The PDK used here is ASAP7 with modified .lib files: the timing, capacitance and power values were changed, while the .lef, .gds and wire RC files are unchanged. All results below are for the modified .lib, and differ from what the original PDK gives.

<file path="config.mk">
export PLATFORM = asap7
export DESIGN_NAME = measure_scheduler
export DESIGN_NICKNAME = d
export VERILOG_FILES = /design/src/rtl/measure_scheduler.sv
export SDC_FILE = /design/constraint.sdc
export NUM_CORES = 1
export LEC_CHECK = 0
export BC_NLDM_LIB_FILES = /design/modified/asap7sc7p5t_AO_RVT_FF_nldm_211120.lib /design/modified/asap7sc7p5t_INVBUF_RVT_FF_nldm_220122.lib /design/modified/asap7sc7p5t_OA_RVT_FF_nldm_211120.lib /design/modified/asap7sc7p5t_SIMPLE_RVT_FF_nldm_211120.lib /design/modified/asap7sc7p5t_SEQ_RVT_FF_nldm_220123.lib
export BUFFER_PORTS_ARGS = -buffer_cell BUFx2_ASAP7_75t_R
export CORE_ASPECT_RATIO = 1.4
export CORE_MARGIN = 1.2
export CORE_UTILIZATION = 40
export CORNER = BC
export CTS_BUF_LIST = BUFx8_ASAP7_75t_R
export DETAILED_ROUTE_END_ITERATION = 12
export HOLD_SLACK_MARGIN = 5.0
export SLEW_MARGIN = 20
export SYNTH_ARGS = -nofsm -noshare
export SYNTH_HDL_FRONTEND = slang
export SYNTH_SLANG_ARGS = --single-unit
</file>
<file path="constraint.sdc">
# times in ps, capacitances in fF
create_clock -name clk -period 875 [get_ports clk]
set_input_delay 175 -clock clk [delete_from_list [all_inputs] [get_ports clk]]
set_output_delay 175 -clock clk [all_outputs]
set_load 1 [all_outputs]
</file>
<file path="src/rtl/measure_scheduler.sv">
// Round-robin edge-count scheduler: one shared rising-edge counter is gated onto
// each enabled input line in turn, and each count is published over valid/ready.
module measure_scheduler #(
    parameter int CHANNELS    = 4,
    parameter int GATE_CYCLES = 1000,
    parameter int WIDTH       = 64
) (
    input  logic                        clk,
    input  logic                        rst,
    input  logic                        enable,
    input  logic [CHANNELS-1:0]         chan_mask,
    input  logic [CHANNELS-1:0]         sig_in,
    output logic                        busy,
    output logic                        res_valid,
    input  logic                        res_ready,
    output logic [WIDTH-1:0]            res_data,
    output logic [$clog2(CHANNELS)-1:0] res_chan,
    output logic                        res_sat
);

    localparam int CW = $clog2(CHANNELS);
    localparam int TW = $clog2(GATE_CYCLES + 1);

    typedef enum logic [1:0] {IDLE, SELECT, GATE, PUBLISH} state_t;

    state_t            state_q, state_d;
    logic [CW-1:0]     sel_q, sel_d;
    logic [CW-1:0]     last_q, last_d;
    logic              prev_q, prev_d;
    logic [WIDTH-1:0]  count_q, count_d;
    logic              sat_q, sat_d;
    logic [TW-1:0]     timer_q, timer_d;
    logic              busy_q, busy_d;
    logic              valid_q, valid_d;
    logic [WIDTH-1:0]  data_q, data_d;
    logic [CW-1:0]     chan_q, chan_d;
    logic              rsat_q, rsat_d;
    logic [CW-1:0]     grant_s;
    logic              edge_s;

    // First set mask bit strictly after 'last', wrapping; only used when mask is non-zero.
    function automatic logic [CW-1:0] rr_pick(input logic [CHANNELS-1:0] mask,
                                              input logic [CW-1:0]       last);
        logic [CW-1:0] pick;
        logic [CW-1:0] cand;
        logic          found;
        pick  = last;
        found = 1'b0;
        for (int i = 1; i <= CHANNELS; i++) begin
            cand = CW'((int'(last) + i) % CHANNELS);
            if (!found && mask[cand]) begin
                pick  = cand;
                found = 1'b1;
            end
        end
        return pick;
    endfunction

    // Next-state and datapath logic for the select/gate/publish sequence.
    always_comb begin
        state_d = state_q;
        sel_d   = sel_q;
        last_d  = last_q;
        prev_d  = prev_q;
        count_d = count_q;
        sat_d   = sat_q;
        timer_d = timer_q;
        valid_d = valid_q;
        data_d  = data_q;
        chan_d  = chan_q;
        rsat_d  = rsat_q;
        grant_s = rr_pick(chan_mask, last_q);
        edge_s  = sig_in[sel_q] && !prev_q;

        case (state_q)
            IDLE: begin
                if (enable && |chan_mask) begin
                    state_d = SELECT;
                end else begin
                    state_d = IDLE;
                end
            end
            SELECT: begin
                if (|chan_mask) begin
                    sel_d   = grant_s;
                    last_d  = grant_s;
                    prev_d  = sig_in[grant_s];
                    count_d = '0;
                    sat_d   = 1'b0;
                    timer_d = '0;
                    state_d = GATE;
                end else begin
                    state_d = IDLE;
                end
            end
            GATE: begin
                prev_d = sig_in[sel_q];
                if (edge_s) begin
                    if (&count_q) begin
                        sat_d = 1'b1;
                    end else begin
                        count_d = count_q + WIDTH'(1);
                    end
                end else begin
                    count_d = count_q;
                end
                // The final gate cycle's edge is folded into the published count.
                if (timer_q == TW'(GATE_CYCLES - 1)) begin
                    state_d = PUBLISH;
                    valid_d = 1'b1;
                    data_d  = count_d;
                    chan_d  = sel_q;
                    rsat_d  = sat_d;
                end else begin
                    timer_d = timer_q + TW'(1);
                end
            end
            PUBLISH: begin
                if (res_ready) begin
                    valid_d = 1'b0;
                    state_d = (enable && |chan_mask) ? SELECT : IDLE;
                end else begin
                    state_d = PUBLISH;
                end
            end
            default: begin
                state_d = IDLE;
                valid_d = 1'b0;
            end
        endcase

        busy_d = (state_d != IDLE);
    end

    // State and output registers; reset discards any result in flight.
    always_ff @(posedge clk) begin
        if (rst) begin
            state_q <= IDLE;
            sel_q   <= '0;
            last_q  <= CW'(CHANNELS - 1);
            prev_q  <= 1'b0;
            count_q <= '0;
            sat_q   <= 1'b0;
            timer_q <= '0;
            busy_q  <= 1'b0;
            valid_q <= 1'b0;
            data_q  <= '0;
            chan_q  <= '0;
            rsat_q  <= 1'b0;
        end else begin
            state_q <= state_d;
            sel_q   <= sel_d;
            last_q  <= last_d;
            prev_q  <= prev_d;
            count_q <= count_d;
            sat_q   <= sat_d;
            timer_q <= timer_d;
            busy_q  <= busy_d;
            valid_q <= valid_d;
            data_q  <= data_d;
            chan_q  <= chan_d;
            rsat_q  <= rsat_d;
        end
    end

    assign busy      = busy_q;
    assign res_valid = valid_q;
    assign res_data  = data_q;
    assign res_chan  = chan_q;
    assign res_sat   = rsat_q;

endmodule

</file>
<file path="asap7_excerpts/config.mk">
# Some lines of asap7/config.mk
# A value set with ?= is a default, which the design's own settings replace.
export DONT_USE_CELLS          = *x1p*_ASAP7* *xp*_ASAP7*
export DONT_USE_CELLS          += SDF* ICG*
export IO_PLACER_H             ?= M4
export IO_PLACER_V             ?= M5
export MIN_ROUTING_LAYER       ?= M2
export MIN_CLK_ROUTING_LAYER   ?= M4
export MAX_ROUTING_LAYER       ?= M7
</file>
<file path="asap7_excerpts/tech.lef">
# Some lines of asap7/lef/asap7_tech_1x_201209.lef
LAYER M1
  TYPE ROUTING ;
  DIRECTION VERTICAL ;
  PITCH 0.036 ;
  WIDTH 0.018 ;
END M1
LAYER M2
  TYPE ROUTING ;
  DIRECTION HORIZONTAL ;
  WIDTH 0.018 ;
  PITCH 0.045 0.036 ;
END M2
LAYER M3
  TYPE ROUTING ;
  DIRECTION VERTICAL ;
  PITCH 0.036 ;
  WIDTH 0.018 ;
END M3
LAYER M4
  TYPE ROUTING ;
  DIRECTION HORIZONTAL ;
  PITCH 0.048 ;
  WIDTH 0.024 ;
END M4
LAYER M5
  TYPE ROUTING ;
  DIRECTION VERTICAL ;
  PITCH 0.048 ;
  WIDTH 0.024 ;
END M5
LAYER M6
  TYPE ROUTING ;
  DIRECTION HORIZONTAL ;
  PITCH 0.064 ;
  WIDTH 0.032 ;
END M6
LAYER M7
  TYPE ROUTING ;
  DIRECTION VERTICAL ;
  PITCH 0.064 ;
  WIDTH 0.032 ;
  TYPE ROUTING ;
  DIRECTION VERTICAL ;
END M7
# Some lines of asap7/lef/asap7sc7p5t_28_R_1x_220121a.lef
SITE asap7sc7p5t
  CLASS CORE ;
  SIZE 0.054 BY 0.270 ;
END asap7sc7p5t
</file>
<file path="asap7_excerpts/setRC.tcl">
# Some lines of asap7/setRC.tcl
# Resistance in kohm and capacitance in fF, per um of wire. Final timing uses extracted values instead.
set_layer_rc -layer M2 -resistance 4.62311E-02 -capacitance 1.84542E-01
set_layer_rc -layer M3 -resistance 3.63251E-02 -capacitance 1.53955E-01
set_layer_rc -layer M4 -resistance 2.03083E-02 -capacitance 1.89434E-01
set_layer_rc -layer M5 -resistance 1.93005E-02 -capacitance 1.71593E-01
set_layer_rc -layer M6 -resistance 1.18619E-02 -capacitance 1.76146E-01
set_layer_rc -layer M7 -resistance 1.25311E-02 -capacitance 1.47030E-01
set_wire_rc -signal -resistance 3.23151E-02 -capacitance 1.73323E-01
set_wire_rc -clock -resistance 5.13971E-02 -capacitance 1.44549E-01
</file>
<file path="asap7_excerpts/modified/cells.lib">
/* modified .lib (not the original values) */
/* An excerpt, not the whole library; the values are the modified ones that the flow read. Cells:
   for some kinds of gate, the type with the most instances after synthesis of run 1. It also covers
   part of the worst setup path after synthesis of run 1. Some of that path's arcs have their delay
   table, with only the index points near the path's slews and loads. Where several tables fit an
   arc's edges, the slowest sets its delay; tables that set no delay on this path are left out.
   Further tables are examples, with their first few index points only. All files have the units and
   conditions of the first. Everything else is left out. */
/* /design/modified/asap7sc7p5t_AO_RVT_FF_nldm_211120.lib (modified) */
library (asap7sc7p5t_AO_RVT_FF_nldm_211120) {
  delay_model : table_lookup;
  capacitive_load_unit (1,ff);
  leakage_power_unit : "1pW";
  time_unit : "1ps";
  voltage_unit : "1V";
  nom_voltage : 0.77;
  lu_table_template (delay_template_7x7_x1) {
    variable_1 : input_net_transition;
    variable_2 : total_output_net_capacitance;
  }
  cell (AO21x1_ASAP7_75t_R) {
    area : 0.08748;
    leakage_power () {
      value : 169.771;
    }
    pin (Y) {
      direction : output;
      function : "(A1 * A2) + (B)";
    }
    pin (A1) {
      direction : input;
      capacitance : 0.657208;
      rise_capacitance : 0.657208;
      fall_capacitance : 0.648293;
    }
    pin (A2) {
      direction : input;
      capacitance : 0.672223;
      rise_capacitance : 0.672223;
      fall_capacitance : 0.672041;
    }
    pin (B) {
      direction : input;
      capacitance : 0.672531;
      rise_capacitance : 0.664427;
      fall_capacitance : 0.672531;
    }
  }
  cell (AO22x1_ASAP7_75t_R) {
    area : 0.13122;
    pin (Y) {
      direction : output;
      function : "(A1 * A2) + (B1 * B2)";
      timing () {
        related_pin : "B1";
        timing_sense : positive_unate;
        timing_type : combinational;
        when : "(!A1 * A2 * B2)";
        cell_rise (delay_template_7x7_x1) {
          index_1 ("20, 40, 80");
          index_2 ("0.72, 1.44");
          values ( \
            "15.516, 17.7336", \
            "17.6708, 19.9498", \
            "20.7864, 23.1408" \
          );
        }
      }
    }
    pin (A1) {
      direction : input;
      capacitance : 0.440028;
      rise_capacitance : 0.440028;
      fall_capacitance : 0.43978;
    }
    pin (A2) {
      direction : input;
      capacitance : 0.478159;
      rise_capacitance : 0.472288;
      fall_capacitance : 0.478159;
    }
    pin (B1) {
      direction : input;
      capacitance : 0.465855;
      rise_capacitance : 0.465855;
      fall_capacitance : 0.460352;
    }
    pin (B2) {
      direction : input;
      capacitance : 0.494097;
      rise_capacitance : 0.494097;
      fall_capacitance : 0.493485;
    }
  }
}
/* /design/modified/asap7sc7p5t_INVBUF_RVT_FF_nldm_220122.lib (modified) */
library (asap7sc7p5t_INVBUF_RVT_FF_nldm_211120) {
  lu_table_template (delay_template_7x7_x1) {
    variable_1 : input_net_transition;
    variable_2 : total_output_net_capacitance;
  }
  cell (BUFx2_ASAP7_75t_R) {
    area : 0.0729;
    leakage_power () {
      value : 81.7599;
    }
    pin (Y) {
      direction : output;
      function : "A";
      timing () {
        related_pin : "A";
        timing_sense : positive_unate;
        timing_type : combinational;
        cell_fall (delay_template_7x7_x1) {
          index_1 ("10, 20");
          index_2 ("2.88, 5.76, 11.52");
          values ( \
            "23.4533, 28.6026, 38.0408", \
            "27.716, 32.8689, 42.2498" \
          );
        }
      }
    }
    pin (A) {
      direction : input;
      capacitance : 0.750155;
      rise_capacitance : 0.750155;
      fall_capacitance : 0.749718;
    }
  }
  cell (INVx1_ASAP7_75t_R) {
    area : 0.04374;
    leakage_power () {
      value : 61.9708;
    }
    pin (Y) {
      direction : output;
      function : "!A";
      timing () {
        related_pin : "A";
        timing_sense : negative_unate;
        timing_type : combinational;
        cell_fall (delay_template_7x7_x1) {
          index_1 ("5, 10");
          index_2 ("0.72, 1.44, 2.88");
          values ( \
            "7.41582, 10.0785, 15.3724", \
            "9.33848, 12.54, 17.9641" \
          );
        }
      }
    }
    pin (A) {
      direction : input;
      capacitance : 0.96404;
      rise_capacitance : 0.963986;
      fall_capacitance : 0.96404;
    }
  }
}
/* /design/modified/asap7sc7p5t_OA_RVT_FF_nldm_211120.lib (modified) */
library (asap7sc7p5t_OA_RVT_FF_nldm_211120) {
  lu_table_template (delay_template_7x7_x1) {
    variable_1 : input_net_transition;
    variable_2 : total_output_net_capacitance;
  }
  power_lut_template (power_template_7x7_x1) {
    variable_1 : input_transition_time;
    variable_2 : total_output_net_capacitance;
  }
  cell (OA21x2_ASAP7_75t_R) {
    area : 0.10206;
    leakage_power () {
      value : 177.589;
    }
    pin (Y) {
      direction : output;
      function : "(A1 * B) + (A2 * B)";
      internal_power () {
        related_pin : "B";
        when : "(!A1 * A2)";
        rise_power (power_template_7x7_x1) {
          index_1 ("5, 10");
          index_2 ("1.44, 2.88, 5.76");
          values ( \
            "0.13266, 0.138799, 0.14564", \
            "0.129055, 0.134787, 0.141992" \
          );
        }
      }
    }
    pin (A1) {
      direction : input;
      capacitance : 0.686376;
      rise_capacitance : 0.677233;
      fall_capacitance : 0.686376;
    }
    pin (A2) {
      direction : input;
      capacitance : 0.719824;
      rise_capacitance : 0.719824;
      fall_capacitance : 0.719747;
    }
    pin (B) {
      direction : input;
      capacitance : 0.706316;
      rise_capacitance : 0.706316;
      fall_capacitance : 0.69847;
    }
  }
  cell (OAI21x1_ASAP7_75t_R) {
    area : 0.11664;
    pin (Y) {
      direction : output;
      function : "(!A1 * !A2) + (!B)";
      timing () {
        related_pin : "A2";
        timing_sense : negative_unate;
        timing_type : combinational;
        cell_rise (delay_template_7x7_x1) {
          index_1 ("10, 20, 40");
          index_2 ("0.72, 1.44, 2.88");
          values ( \
            "13.4593, 16.3733, 22.0497", \
            "16.2521, 19.5806, 25.7175", \
            "20.3025, 24.3671, 31.4775" \
          );
        }
      }
    }
    pin (A1) {
      direction : input;
      capacitance : 1.37552;
      rise_capacitance : 1.37552;
      fall_capacitance : 1.35966;
    }
    pin (A2) {
      direction : input;
      capacitance : 1.1976;
      rise_capacitance : 1.19615;
      fall_capacitance : 1.1976;
    }
    pin (B) {
      direction : input;
      capacitance : 1.53057;
      rise_capacitance : 1.52988;
      fall_capacitance : 1.53057;
    }
  }
}
/* /design/modified/asap7sc7p5t_SIMPLE_RVT_FF_nldm_211120.lib (modified) */
library (asap7sc7p5t_SIMPLE_RVT_FF_nldm_250407) {
  lu_table_template (delay_template_7x7) {
    variable_1 : input_net_transition;
    variable_2 : total_output_net_capacitance;
  }
  power_lut_template (power_template_7x7) {
    variable_1 : input_transition_time;
    variable_2 : total_output_net_capacitance;
  }
  cell (AND2x2_ASAP7_75t_R) {
    area : 0.08748;
    cell_leakage_power : 110.581;
    leakage_power () {
      value : 110.581;
    }
    pin (Y) {
      direction : output;
      function : "(A * B)";
      timing () {
        related_pin : "A";
        timing_sense : positive_unate;
        timing_type : combinational;
        cell_rise (delay_template_7x7) {
          index_1 ("5, 10");
          index_2 ("1.44, 2.88");
          values ( \
            "17.7384, 20.7757", \
            "18.9223, 21.9568" \
          );
        }
      }
    }
    pin (A) {
      direction : input;
      capacitance : 0.791738;
      rise_capacitance : 0.791738;
      fall_capacitance : 0.77593;
    }
    pin (B) {
      direction : input;
      capacitance : 0.807815;
      rise_capacitance : 0.806595;
      fall_capacitance : 0.807815;
    }
  }
  cell (NAND2x1_ASAP7_75t_R) {
    area : 0.08748;
    cell_leakage_power : 148.236;
    leakage_power () {
      value : 148.236;
    }
    pin (Y) {
      direction : output;
      function : "(!A) + (!B)";
      timing () {
        related_pin : "A";
        timing_sense : negative_unate;
        timing_type : combinational;
        cell_rise (delay_template_7x7) {
          index_1 ("5, 10");
          index_2 ("0.72, 1.44");
          values ( \
            "6.97945, 8.78148", \
            "8.45458, 10.2674" \
          );
        }
      }
    }
    pin (A) {
      direction : input;
      capacitance : 1.2732;
      rise_capacitance : 1.2732;
      fall_capacitance : 1.23347;
    }
    pin (B) {
      direction : input;
      capacitance : 1.27505;
      rise_capacitance : 1.27315;
      fall_capacitance : 1.27505;
    }
  }
  cell (NOR2x1_ASAP7_75t_R) {
    area : 0.08748;
    cell_leakage_power : 52.7538;
    leakage_power () {
      value : 52.7538;
    }
    pin (Y) {
      direction : output;
      function : "(!A * !B)";
      timing () {
        related_pin : "A";
        timing_sense : negative_unate;
        timing_type : combinational;
        cell_rise (delay_template_7x7) {
          index_1 ("5, 10, 20");
          index_2 ("0.72, 1.44, 2.88");
          values ( \
            "10.7772, 13.7777, 19.6464", \
            "12.713, 15.8093, 21.7073", \
            "15.2069, 18.8986, 25.4522" \
          );
        }
      }
    }
    pin (A) {
      direction : input;
      capacitance : 1.49253;
      rise_capacitance : 1.44227;
      fall_capacitance : 1.49253;
    }
    pin (B) {
      direction : input;
      capacitance : 1.51274;
      rise_capacitance : 1.51274;
      fall_capacitance : 1.51006;
    }
  }
  cell (OR3x1_ASAP7_75t_R) {
    area : 0.08748;
    cell_leakage_power : 125.228;
    leakage_power () {
      value : 125.228;
    }
    pin (Y) {
      direction : output;
      function : "(A) + (B) + (C)";
      internal_power () {
        related_pin : "C";
        rise_power (power_template_7x7) {
          index_1 ("5, 10, 20");
          index_2 ("0.72, 1.44, 2.88");
          values ( \
            "0.222589, 0.229873, 0.235852", \
            "0.217048, 0.22284, 0.229701", \
            "0.21185, 0.217029, 0.223413" \
          );
        }
      }
    }
    pin (A) {
      direction : input;
      capacitance : 0.647158;
      rise_capacitance : 0.647158;
      fall_capacitance : 0.645942;
    }
    pin (B) {
      direction : input;
      capacitance : 0.607055;
      rise_capacitance : 0.595445;
      fall_capacitance : 0.607055;
    }
    pin (C) {
      direction : input;
      capacitance : 0.639805;
      rise_capacitance : 0.626831;
      fall_capacitance : 0.639805;
    }
  }
  cell (OR5x1_ASAP7_75t_R) {
    area : 0.11664;
    pin (Y) {
      direction : output;
      function : "(A) + (B) + (C) + (D) + (E)";
      timing () {
        related_pin : "B";
        timing_sense : positive_unate;
        timing_type : combinational;
        cell_fall (delay_template_7x7) {
          index_1 ("10, 20, 40");
          index_2 ("2.88, 5.76, 11.52");
          values ( \
            "36.8997, 45.3924, 60.125", \
            "38.9584, 47.469, 62.2066", \
            "43.0967, 51.6327, 66.4131" \
          );
        }
      }
    }
    pin (A) {
      direction : input;
      capacitance : 0.561667;
      rise_capacitance : 0.561667;
      fall_capacitance : 0.559782;
    }
    pin (B) {
      direction : input;
      capacitance : 0.517253;
      rise_capacitance : 0.505973;
      fall_capacitance : 0.517253;
    }
    pin (C) {
      direction : input;
      capacitance : 0.515269;
      rise_capacitance : 0.503442;
      fall_capacitance : 0.515269;
    }
    pin (D) {
      direction : input;
      capacitance : 0.515671;
      rise_capacitance : 0.502925;
      fall_capacitance : 0.515671;
    }
    pin (E) {
      direction : input;
      capacitance : 0.556033;
      rise_capacitance : 0.542474;
      fall_capacitance : 0.556033;
    }
  }
  cell (XNOR2x2_ASAP7_75t_R) {
    area : 0.16038;
    cell_leakage_power : 260.877;
    leakage_power () {
      value : 260.877;
    }
    pin (Y) {
      direction : output;
      function : "(A * B) + (!A * !B)";
      timing () {
        related_pin : "A";
        timing_sense : non_unate;
        timing_type : combinational;
        cell_rise (delay_template_7x7) {
          index_1 ("5, 10");
          index_2 ("1.44, 2.88, 5.76");
          values ( \
            "28.4074, 31.5137, 37.0907", \
            "29.9903, 33.104, 38.6754" \
          );
        }
      }
    }
    pin (A) {
      direction : input;
      capacitance : 1.26622;
      rise_capacitance : 1.25872;
      fall_capacitance : 1.26622;
    }
    pin (B) {
      direction : input;
      capacitance : 1.18678;
      rise_capacitance : 1.18678;
      fall_capacitance : 1.07431;
    }
  }
}
/* /design/modified/asap7sc7p5t_SEQ_RVT_FF_nldm_220123.lib (modified) */
library (asap7sc7p5t_SEQ_RVT_FF_nldm_220123) {
  lu_table_template (delay_template_7x7) {
    variable_1 : input_net_transition;
    variable_2 : total_output_net_capacitance;
  }
  power_lut_template (passive_power_template_7x1) {
    variable_1 : input_transition_time;
  }
  cell (DFFHQNx1_ASAP7_75t_R) {
    area : 0.2916;
    leakage_power () {
      value : 197.414;
    }
    pin (QN) {
      direction : output;
      function : "IQN";
      timing () {
        related_pin : "CLK";
        timing_sense : non_unate;
        timing_type : rising_edge;
        cell_rise (delay_template_7x7) {
          index_1 ("5, 10, 20");
          index_2 ("0.72, 1.44, 2.88");
          values ( \
            "35.4426, 38.9405, 44.6595", \
            "37.0942, 40.5503, 46.2758", \
            "39.7863, 43.2863, 49.0042" \
          );
        }
      }
    }
    pin (CLK) {
      direction : input;
      capacitance : 0.636852;
      rise_capacitance : 0.631288;
      fall_capacitance : 0.636852;
      internal_power () {
        when : "(!D * !QN)";
        fall_power (passive_power_template_7x1) {
          index_1 ("5, 10, 20");
          values ( \
            "0.554753, 0.550275, 0.54629" \
          );
        }
      }
    }
    pin (D) {
      direction : input;
      capacitance : 0.758047;
      rise_capacitance : 0.758047;
      fall_capacitance : 0.755492;
    }
    ff (IQN,IQNN) {
      clocked_on : "CLK";
      next_state : "!D";
    }
  }
}
</file>
(results with the modified .lib)
Yosys cells after proc, flatten, opt, wreduce, memory -nomap -nowiden
Cells that the tools add are included.
- register bits: 151
- bits in latches: 0
- RAM bits: 0
- bits in read-only memories: 0
- logic and storage cells: 92
- memories kept: 0
- add/subtract/negate cells: 6
- $mul: 0
- divide/modulo/power cells: 0
- order comparisons: 6
- eq/ne operators: 8
- shift-type cells: 0
- mux-type cells: 40
- bitwise logic cells: 0
- reduce and logical (&&, ||, !) cells: 20
- operator list (cell ; number):
    $mux W64 ; 3
    $pmux W64 S2 ; 1
    $add A64 B1 Y64 const B ; 1
    $reduce_and A64 Y1 ; 1
    $mux W10 ; 2
    $pmux W10 S2 ; 1
    $lt A2 B3 Y1 const B ; 6
    $mux W1 ; 16
    $mux W2 ; 7
    $bmux W1 S2 ; 6
    $add A10 B1 Y10 const B ; 1
    $eq A10 B10 Y1 const B ; 1
    $ne A2 B2 Y1 const B ; 4
    $pmux W2 S4 ; 1
    $pmux W1 S2 ; 3
    $reduce_and A2 Y1 ; 3
    $reduce_and A3 Y1 ; 2
    $reduce_bool A2 Y1 ; 3
    $logic_and A1 B1 Y1 ; 5
    $add A2 B1 Y2 const B ; 2
    $add A2 B2 Y2 const B ; 2
    $eq A2 B2 Y1 const B ; 2
    $logic_not A1 Y1 ; 4
    $reduce_or A4 Y1 ; 1
    other kinds (2) ; 2

Depth between registers and ports, before layout
Gate-level depths: netlist of run 1.
- depth after elaboration: 17
- mapped depth: 9
- depth with buffers taken out: 6

Worst setup path before layout of run 1
Ideal clock, no wire load.
- path kind: input-to-reg
- start: input sig_in[2]
- end: register count_q[45]
- library setup time: 16.0 ps
- arrival: 419.7 ps
- required time: 859.0 ps
- slack: 439.3 ps
- cell stages on the path: 9
- path buffers: 3
- path through: INVx1 OA211x2 BUFx3 OR4x1 BUFx6f BUFx2 OR5x1 OAI21x1 AO22x1
- longest elaborated chain between the ends: 5
- ends and longest elaborated chain (what ; RTL line ; text):
    start: declaration ; 12 ; input logic [CHANNELS-1:0] sig_in,
    $bmux W1 S2 ; 73 ; edge_s = sig_in[sel_q] && !prev_q;
    $mux W1 (implied by the code) ; 73 ;
    $logic_and A1 B1 Y1 ; 73 ;
    $mux W64 ; 98 ; if (edge_s) begin
    $pmux W64 S2 ; 75 ; case (state_q)
    end signal: assignment ; 155 ; count_q <= count_d;
    end: declaration ; 30 ; logic [WIDTH-1:0] count_q, count_d;
Every way passes these cells. The select of a mux whose other input is x is not followed.
A chain may end at the register's enable or synchronous reset.

Worst setup path in the final report of run 1
- start: input sig_in[2]
- end: register data_q[23], in the netlist res_data[23]
- longest elaborated chain between the ends: 4
- ends and longest elaborated chain (what ; RTL line ; text):
    $bmux W1 S2 ; 73 ;
    $mux W1 (implied by the code) ; 73 ;
    $logic_and A1 B1 Y1 ; 73 ;
    $mux W64 ; 98 ;
    end signal: assignment ; 160 ; data_q <= data_d;
    end: declaration ; 35 ; logic [WIDTH-1:0] data_q, data_d;
Every way passes these cells. The select of a mux whose other input is x is not followed.

Cells and area after synthesis of run 1, for the excerpt's cell types
- instances and area (cell type ; number ; area (um2)):
    DFFHQNx1 ; 151 ; 44.032
    INVx1 ; 115 ; 5.030
    OR3x1 ; 84 ; 7.348
    OA21x2 ; 81 ; 8.267
    BUFx2 ; 61 ; 4.447
    AO21x1 ; 56 ; 4.899
    OAI21x1 ; 49 ; 5.715
    XNOR2x2 ; 42 ; 6.736
    OR5x1 ; 32 ; 3.732
    NAND2x1 ; 30 ; 2.624
    AND2x2 ; 22 ; 1.925
    NOR2x1 ; 13 ; 1.137
    AO22x1 ; 4 ; 0.525
    other types (25) ; 270 ; 35.779
    all cells ; 1010 ; 132.197

Worst setup path after synthesis of run 1, arc by arc
Ideal clock, no wire load.
- path kind: input-to-reg
- input arrival: 175.0 ps
- arc by arc (cell type ; arc ; edges ; input transition (ps) ; fanout ; load (fF) ; arc delay (ps)):
    INVx1 ; A to Y ; rise to fall ; 0.0 ; 2 ; 2.13 ; 10.1
    OA211x2 ; A2 to Y ; fall to fall ; 17.5 ; 1 ; 0.90 ; 37.9
    BUFx3 ; A to Y ; fall to fall ; 15.3 ; 10 ; 8.79 ; 30.3
    OR4x1 ; C to Y ; fall to fall ; 24.1 ; 1 ; 1.73 ; 32.1
    BUFx6f ; A to Y ; fall to fall ; 15.8 ; 10 ; 9.12 ; 25.0
    BUFx2 ; A to Y ; fall to fall ; 15.4 ; 10 ; 7.23 ; 33.3
    OR5x1 ; B to Y ; fall to fall ; 28.4 ; 4 ; 3.90 ; 43.7
    OAI21x1 ; A2 to Y ; fall to rise ; 27.6 ; 1 ; 0.47 ; 16.5
    AO22x1 ; B1 to Y ; rise to rise ; 21.1 ; 1 ; 0.76 ; 15.7
- arrival: 419.7 ps
- required time: 859.0 ps
- slack: 439.3 ps

(results with the modified .lib)
==> out/summary.log, run 1 <==
[outcome] result of the run finished, final reports clean
[timing] Fmax 2051 MHz
[worst_hold_path] class of the tightest hold or removal check reg -> reg
[detailed_routing] number of search-and-repair iterations in the first detailed-routing pass 4
[timing] max-slew violation count 0
[power_and_ir_drop] portion of total power attributed to the clock network 47.2%
[clock_tree] clock transition at the register clock pins on the worst setup and hold paths after CTS 23 ps
[worst_setup_path] CP bufs+invs 2
[worst_hold_path] hold_sp res_data[15]
[clock_tree] clock sink count 151
[yosys] cell area after synthesis 132.2 um2
[floorplanning] total core area 326.0 um2
[timing] Final Critical Period 487.6 ps
[timing] final hold violation count 0
[timing] setup repair after global routing missed its margin false
[timing] worst setup skew after layout 11.62 ps
[yosys] mean instance size in the synthesized netlist 0.1309 um2
[global_route] global-route wire length before repair 4.890 mm
[flow_run] count of maximum capacitance violations 0
[worst_setup_path] critical path endpoint category register
[cells_and_area] number of nets in the layout 1047
[yosys] Warnings, synthesis 1
[global_route] via count of the first global-routing pass 8711
[yosys] post-synthesis cell type count 38
[worst_setup_path] count of cells along the worst register-to-register path 6
[global_route] maximum number of pins on one net before global-route repair 51
[floorplanning] Chip Height 23.91 um
[cells_and_area] area growth from synthesis to final layout 7.577%
[worst_setup_path] largest fanout of any net on the critical path 40
[detailed_routing] total wirelength of the detailed-routed design 3.185 mm
[cells_and_area] most frequent cells in the layout 151 x DFFHQNx1, 114 x INVx1, 84 x OR3x1
[worst_setup_path] required time at the endpoint of the critical path 938 ps
[cells_and_area] post-layout instance count excluding filler cells 1206
[power_and_ir_drop] combinational cell fraction of total power 11.0%
[clock_tree] TritonCTS Buffers 17
[clock_tree] post-CTS setup-driven buffer insertion count 0
[power_and_ir_drop] total power draw 483.5 uW
[yosys] post-synthesis sequential area ratio 33.31%
[global_route] all-layer global routing usage 9.023%
[power_and_ir_drop] power density cells 3400 mW/mm2
[worst_setup_path] FF-to-FF End res_data[23]
[cells_and_area] number of diodes added for antenna fixing 0
[detailed_routing] DRT M2 WL 1.295 mm
[clock_tree] CTS resizes 0
[cells_and_area] end-of-flow core utilization 43.63%
[worst_hold_path] Hold Path Sink res_data[15]
[worst_setup_path] ordered list of cells on the worst path BUFx2, INVx1, OA211x2, OR3x1, OR4x2, AND2x4, AOI221x1
[clock_tree] total of hold buffers inserted after clock tree synthesis 0
[clock_tree] clock tree from TritonCTS done
[power_and_ir_drop] Leak 0.1310 uW
[timing] part of the cycle the worst path needs 55.73%
[worst_setup_path] slowest cell on the critical path OR4x2
[worst_setup_path] longest individual stage delay on the worst path 96 ps
[worst_hold_path] cell depth of the worst hold path 1
[detailed_routing] M3 wirelength from detailed routing 1.582 mm
[clock_tree] cell at the root of the clock tree BUFx8
[cells_and_area] fraction of final layout cells sized beyond drive strength 1 30.53%
[worst_setup_path] setup slack, reg-to-reg 432 ps
[yosys] net count of the mapped netlist 1022
[worst_setup_path] crit path launch type primary input
[timing] summed negative setup slack over all endpoints 0 ps
[detailed_routing] DRC Markers 0
[cells_and_area] leading cell type in the layout, fill and taps excluded DFFHQNx1
[worst_setup_path] cell family with the largest share of critical-path delay simple AND/OR/NAND/NOR gates
[detailed_routing] routed length per instance 2.641 um
[global_route] aggregate global routing overflow 0
[timing] transition time at the pin with the least slew margin 210.3 ps
[power_and_ir_drop] part of the power in registers 41.8%
[floorplanning] Placement Rows 79
[yosys] share of synthesized flip-flops with an asynchronous set or reset 0%
[detailed_routing] initial drt markers 276
[timing] worst-case hold slack 44.14 ps
[detailed_routing] final antenna-violating net count 0
[floorplanning] Die ar. 424.7 um2
[worst_setup_path] startpoint of the lowest-slack register-to-register path count_q[13]
[yosys] #FFs+latches synth 151
[clock_tree] H-tree depth reported by CTS 4
[detailed_routing] routed vias/inst 8.078
[detailed_routing] WL M4 245 um
[timing] worst max-slew margin expressed relative to the limit 34.28%
[place] port buffer count 80
[yosys] post-synthesis cell type with the largest combined area DFFHQNx1
[yosys] leading cell types by total area after synthesis DFFHQNx1 33%, OA21x2 6.3%, OR4x1 5.6%
[power_and_ir_drop] net switching power figure 189.6 uW
[clock_tree] clock latency at the later pin of the worst-skew pair 82 ps
[power_and_ir_drop] internal power 293.8 uW
[place] count of placed standard cells including taps 1174
[timing] number of setup violations in the final report 0
[place] final weighted congestion in routability-driven placement 0.5597
[floorplanning] Chip Width 17.76 um
[detailed_routing] vias after detailed routing 9742
[worst_setup_path] kind of critical path in -> reg
[worst_setup_path] Worst Path Arrival 551 ps
[yosys] area fraction of the dominant cell type after synthesis 33.31%
[floorplanning] I/O pin count 81
[clock_tree] clk buf depth 2
[power_and_ir_drop] switching share of total power 39.21%
[place] half-perimeter wire length after placement 2.217 mm
[yosys] post-synthesis cell count 1010
[power_and_ir_drop] Max rail drop VDD 1691 uV
[floorplanning] Initial Utilization 40.56%
[yosys] Synth Flop Type DFFHQNx1
## metrics by stage
step,cell area [um2],setup slack [ps]
global route,142.2,380.6
floorplan,132.2,439.3
detailed placement,136.7,319.7
global placement,136.7,321.9
finish,142.2,387.4
CTS,142.2,397.6
## registers in the layout, summed over array words and instances, names as in the netlist
name / count
busy: 1
count_q: 64
last_q: 2
prev_q: 1
res_chan: 2
res_data: 64
res_sat: 1
res_valid: 1
sat_q: 1
sel_q: 2
state_q: 2
timer_q: 10
## worst max-delay path by stage
stage	start	endpoint	depth (start not counted)
6_report	sig_in[2]	res_data[23]	7
4_1_cts	sig_in[2]	res_data[25]	7
2_1_floorplan	sig_in[2]	count_q[45]	9
3_3_place_gp	sig_in[2]	res_data[25]	7
3_5_place_dp	sig_in[2]	res_data[30]	7
5_1_grt	sig_in[2]	res_data[22]	7
## synth_stat cells (all sizes together) (7+ instances only)
library cell / number
OAI21: 49
OR5: 32
AND2: 23
AND3: 8
AOI21: 8
NAND2: 30
NOR3: 8
AOI221: 35
OA21: 81
OA211: 9
OR3: 85
AO221: 7
OA31: 7
XOR2: 8
INV: 116
AO21: 56
AO32: 22
BUF: 80
NOR2: 13
DFFHQN: 151
OR2: 25
XNOR2: 42
OR4: 74
AOI211: 25
## area by class of cell
type | count | area, um2
clock buffer | 17 | 2.974
clock inverter | 15 | 2.566
multi-input combinational | 663 | 76.56
fill | 1672 | 183.8
sequential | 151 | 44.03
timing repair buffer | 86 | 6.371
tap | 158 | 4.607
inverter | 116 | 5.103
## metal layers
layer	vias up	part of all wire, %	GRT usage (%)
M5	0	1.9	1.903
M4	57	7.7	2.568
M1	3740	-	-
M3	465	50	18.43
M7	-	0	0
M2	5480	41	20.91
M6	0	0	0
## power groups by stage
stage,clock network (uW),logic (uW),registers (uW)
floorplan,0,48.7,209
global placement,0,52.7,210
detailed placement,0,53.3,210
CTS,231,53.3,202
global route,239,55.9,202
finish,228,53.2,202
## kinds of logic after synthesis
group	Yosys count	synth area share, %
AOI/OAI and AO/OA	308	29.38
xor gates and xnor gates	50	6.066
buffers and inverters	196	8.779
DFF	151	33.31
and+or+nand+nor	305	22.47
No activity file was read; power rests on OpenSTA's default activity.
==> run 2: changes to the inputs <==
- clock period: 875 -> 440 ps (I/O delays scaled with it)
(results with the modified .lib)
==> out/summary.log, run 2 (same netlist as run 1, synthesis figures left out) <==
[outcome] result of the run finished, final reports clean
[timing] worst setup skew after layout 6.584 ps [-5.032 ps]
[power_and_ir_drop] Leak 0.1319 uW [+0.65%]
[cells_and_area] area growth from synthesis to final layout 7.731%
[worst_setup_path] longest individual stage delay on the worst path 86 ps [-10 ps]
[clock_tree] cell at the root of the clock tree BUFx8
[clock_tree] total of hold buffers inserted after clock tree synthesis 0 [unchanged]
[floorplanning] total core area 326.0 um2 [unchanged]
[detailed_routing] final antenna-violating net count 0 [unchanged]
[cells_and_area] number of diodes added for antenna fixing 0 [unchanged]
[worst_setup_path] critical path endpoint category register
[clock_tree] CTS resizes 0 [unchanged]
[power_and_ir_drop] net switching power figure 320.1 uW [+69%]
[cells_and_area] most frequent cells in the layout 151 x DFFHQNx1, 115 x INVx1, 84 x OR3x1
[power_and_ir_drop] switching share of total power 34.24% [-5.0 points]
[detailed_routing] vias after detailed routing 9917 [+1.8%]
[cells_and_area] number of nets in the layout 1061 [+1.3%]
[timing] summed negative setup slack over all endpoints 0 ps [unchanged]
[timing] worst-case hold slack 40.08 ps [-4.059 ps]
[timing] Final Critical Period 375.8 ps
[timing] number of setup violations in the final report 0 [unchanged]
[floorplanning] Initial Utilization 40.56% [unchanged]
[clock_tree] clk buf depth 2 [unchanged]
[power_and_ir_drop] internal power 614.6 uW [+110%]
[timing] final hold violation count 0 [unchanged]
[timing] part of the cycle the worst path needs 85.42%
[power_and_ir_drop] Max rail drop VDD 2276 uV [+35%]
[worst_setup_path] ordered list of cells on the worst path OR3x1, OR5x1, OR3x1, OR5x1, OA21x2, OAI21x1
[cells_and_area] end-of-flow core utilization 43.69% [+0.063 points]
[floorplanning] I/O pin count 81 [unchanged]
[worst_setup_path] CP bufs+invs 0 [-2]
[clock_tree] clock tree from TritonCTS done
[timing] setup repair after global routing missed its margin false
[global_route] global-route wire length before repair 4.961 mm [+1.5%]
[cells_and_area] leading cell type in the layout, fill and taps excluded DFFHQNx1
[floorplanning] Chip Height 23.91 um [unchanged]
[worst_setup_path] largest fanout of any net on the critical path 14 [-65%]
[detailed_routing] initial drt markers 233 [-16%]
[worst_setup_path] Worst Path Arrival 435 ps [-116 ps]
[power_and_ir_drop] portion of total power attributed to the clock network 45.4% [-1.8 points]
[timing] transition time at the pin with the least slew margin 249.8 ps [+39.56 ps]
[worst_setup_path] required time at the endpoint of the critical path 499 ps [-439 ps]
[worst_setup_path] kind of critical path reg -> reg
[place] half-perimeter wire length after placement 2.317 mm [+4.5%]
[clock_tree] clock latency at the later pin of the worst-skew pair 76 ps [-6 ps]
[timing] Worst Slack Setup Final 64.16 ps [-323.2 ps]
[floorplanning] Placement Rows 79 [unchanged]
[clock_tree] TritonCTS Buffers 17 [unchanged]
[detailed_routing] routed vias/inst 8.142 [+0.79%]
[floorplanning] Chip Width 17.76 um [unchanged]
[clock_tree] clock sink count 151 [unchanged]
[timing] worst max-slew margin expressed relative to the limit 21.92% [-12 points]
[place] final weighted congestion in routability-driven placement 0.5635 [+0.68%]
[global_route] maximum number of pins on one net before global-route repair 54 [+5.9%]
[global_route] via count of the first global-routing pass 8759 [+0.55%]
[global_route] all-layer global routing usage 9.159% [+0.14 points]
[global_route] aggregate global routing overflow 0 [unchanged]
[worst_setup_path] slowest cell on the critical path OR5x1
[worst_setup_path] crit path launch type register
[power_and_ir_drop] part of the power in registers 43.1% [+1.3 points]
[worst_hold_path] class of the tightest hold or removal check in -> reg
[clock_tree] H-tree depth reported by CTS 4 [unchanged]
[place] minimum setup slack after placement 40.95 ps [-278.8 ps]
[power_and_ir_drop] power density cells 6564 mW/mm2 [+93%]
[worst_setup_path] cell family with the largest share of critical-path delay simple AND/OR/NAND/NOR gates
[cells_and_area] fraction of final layout cells sized beyond drive strength 1 31.23% [+0.69 points]
[detailed_routing] total wirelength of the detailed-routed design 3.248 mm [+2.0%]
[clock_tree] clock transition at the register clock pins on the worst setup and hold paths after CTS 22 ps [about the same]
[power_and_ir_drop] combinational cell fraction of total power 11.5% [+0.5 points]
[detailed_routing] routed length per instance 2.667 um [+0.97%]
[place] port buffer count 80 [unchanged]
[timing] max-slew violation count 0 [unchanged]
[detailed_routing] number of search-and-repair iterations in the first detailed-routing pass 4 [unchanged]
[detailed_routing] DRC Markers 0 [unchanged]
[clock_tree] post-CTS setup-driven buffer insertion count 0 [unchanged]
[flow_run] count of maximum capacitance violations 0 [unchanged]
[floorplanning] Die ar. 424.7 um2 [unchanged]
[timing] Fmax 2661 MHz
run 2: changes by cell type in the layout (fill, tap and decap cells not counted), sizes merged:
cell	before	now
INV	126	123
BUF	103	123
CKINVDC	5	0
run 2: worst reg2reg max path, delay by kind of cell, from the launching register on:
family	cells	stage delay (ps)
DFF	1	56
AOI/OAI and AO/OA	2	66
and+or+nand+nor	4	239
run 2: per-layer routing:
layer  wire (um)  global-route usage [%]  up-vias
M1             -                       -     3766
M2          1326                   21.02     5556
M3          1633                   19.20      522
M4           227                   2.259       71
M5            59                   1.875        2
M6             0                       0        0
M7             0                       0        -
run 2: through the flow:
stage,power (uW),instances,instance area [um2]
after floorplan,511.7,1010,132.2
after global placement,525.4,1188,137.9
after detailed placement,525.7,1188,137.9
after CTS,939.9,1218,142.4
after global routing,960.2,1218,142.4
final,934.9,1218,142.4
run 2: final cells by class:
class / instances / area [um2]
clock buffer: 23 / 4.024
clock inverter: 7 / 0.4957
fill: 1649 / 183.5
inverter: 116 / 5.103
multi-input combinational: 663 / 76.56
sequential: 151 / 44.03
tap: 158 / 4.607
timing repair buffer: 100 / 7.596
run 2: final timing paths:
path	from	to	slack, ps	depth (start not counted)
min reg2reg	res_data[15]	res_data[15]	44	1
max	count_q[24]	res_data[61]	64	6
min	res_ready	res_valid	40	3
max reg2reg	count_q[24]	res_data[61]	64	6
run 2: power by group through the flow:
stage               combinational, uW  clock, uW  sequential, uW
floorplan                        96.8          0             415
global placement                  107          0             418
detailed placement                107          0             418
CTS                               107        430             403
global route                      112        445             403
finish                            108        425             403
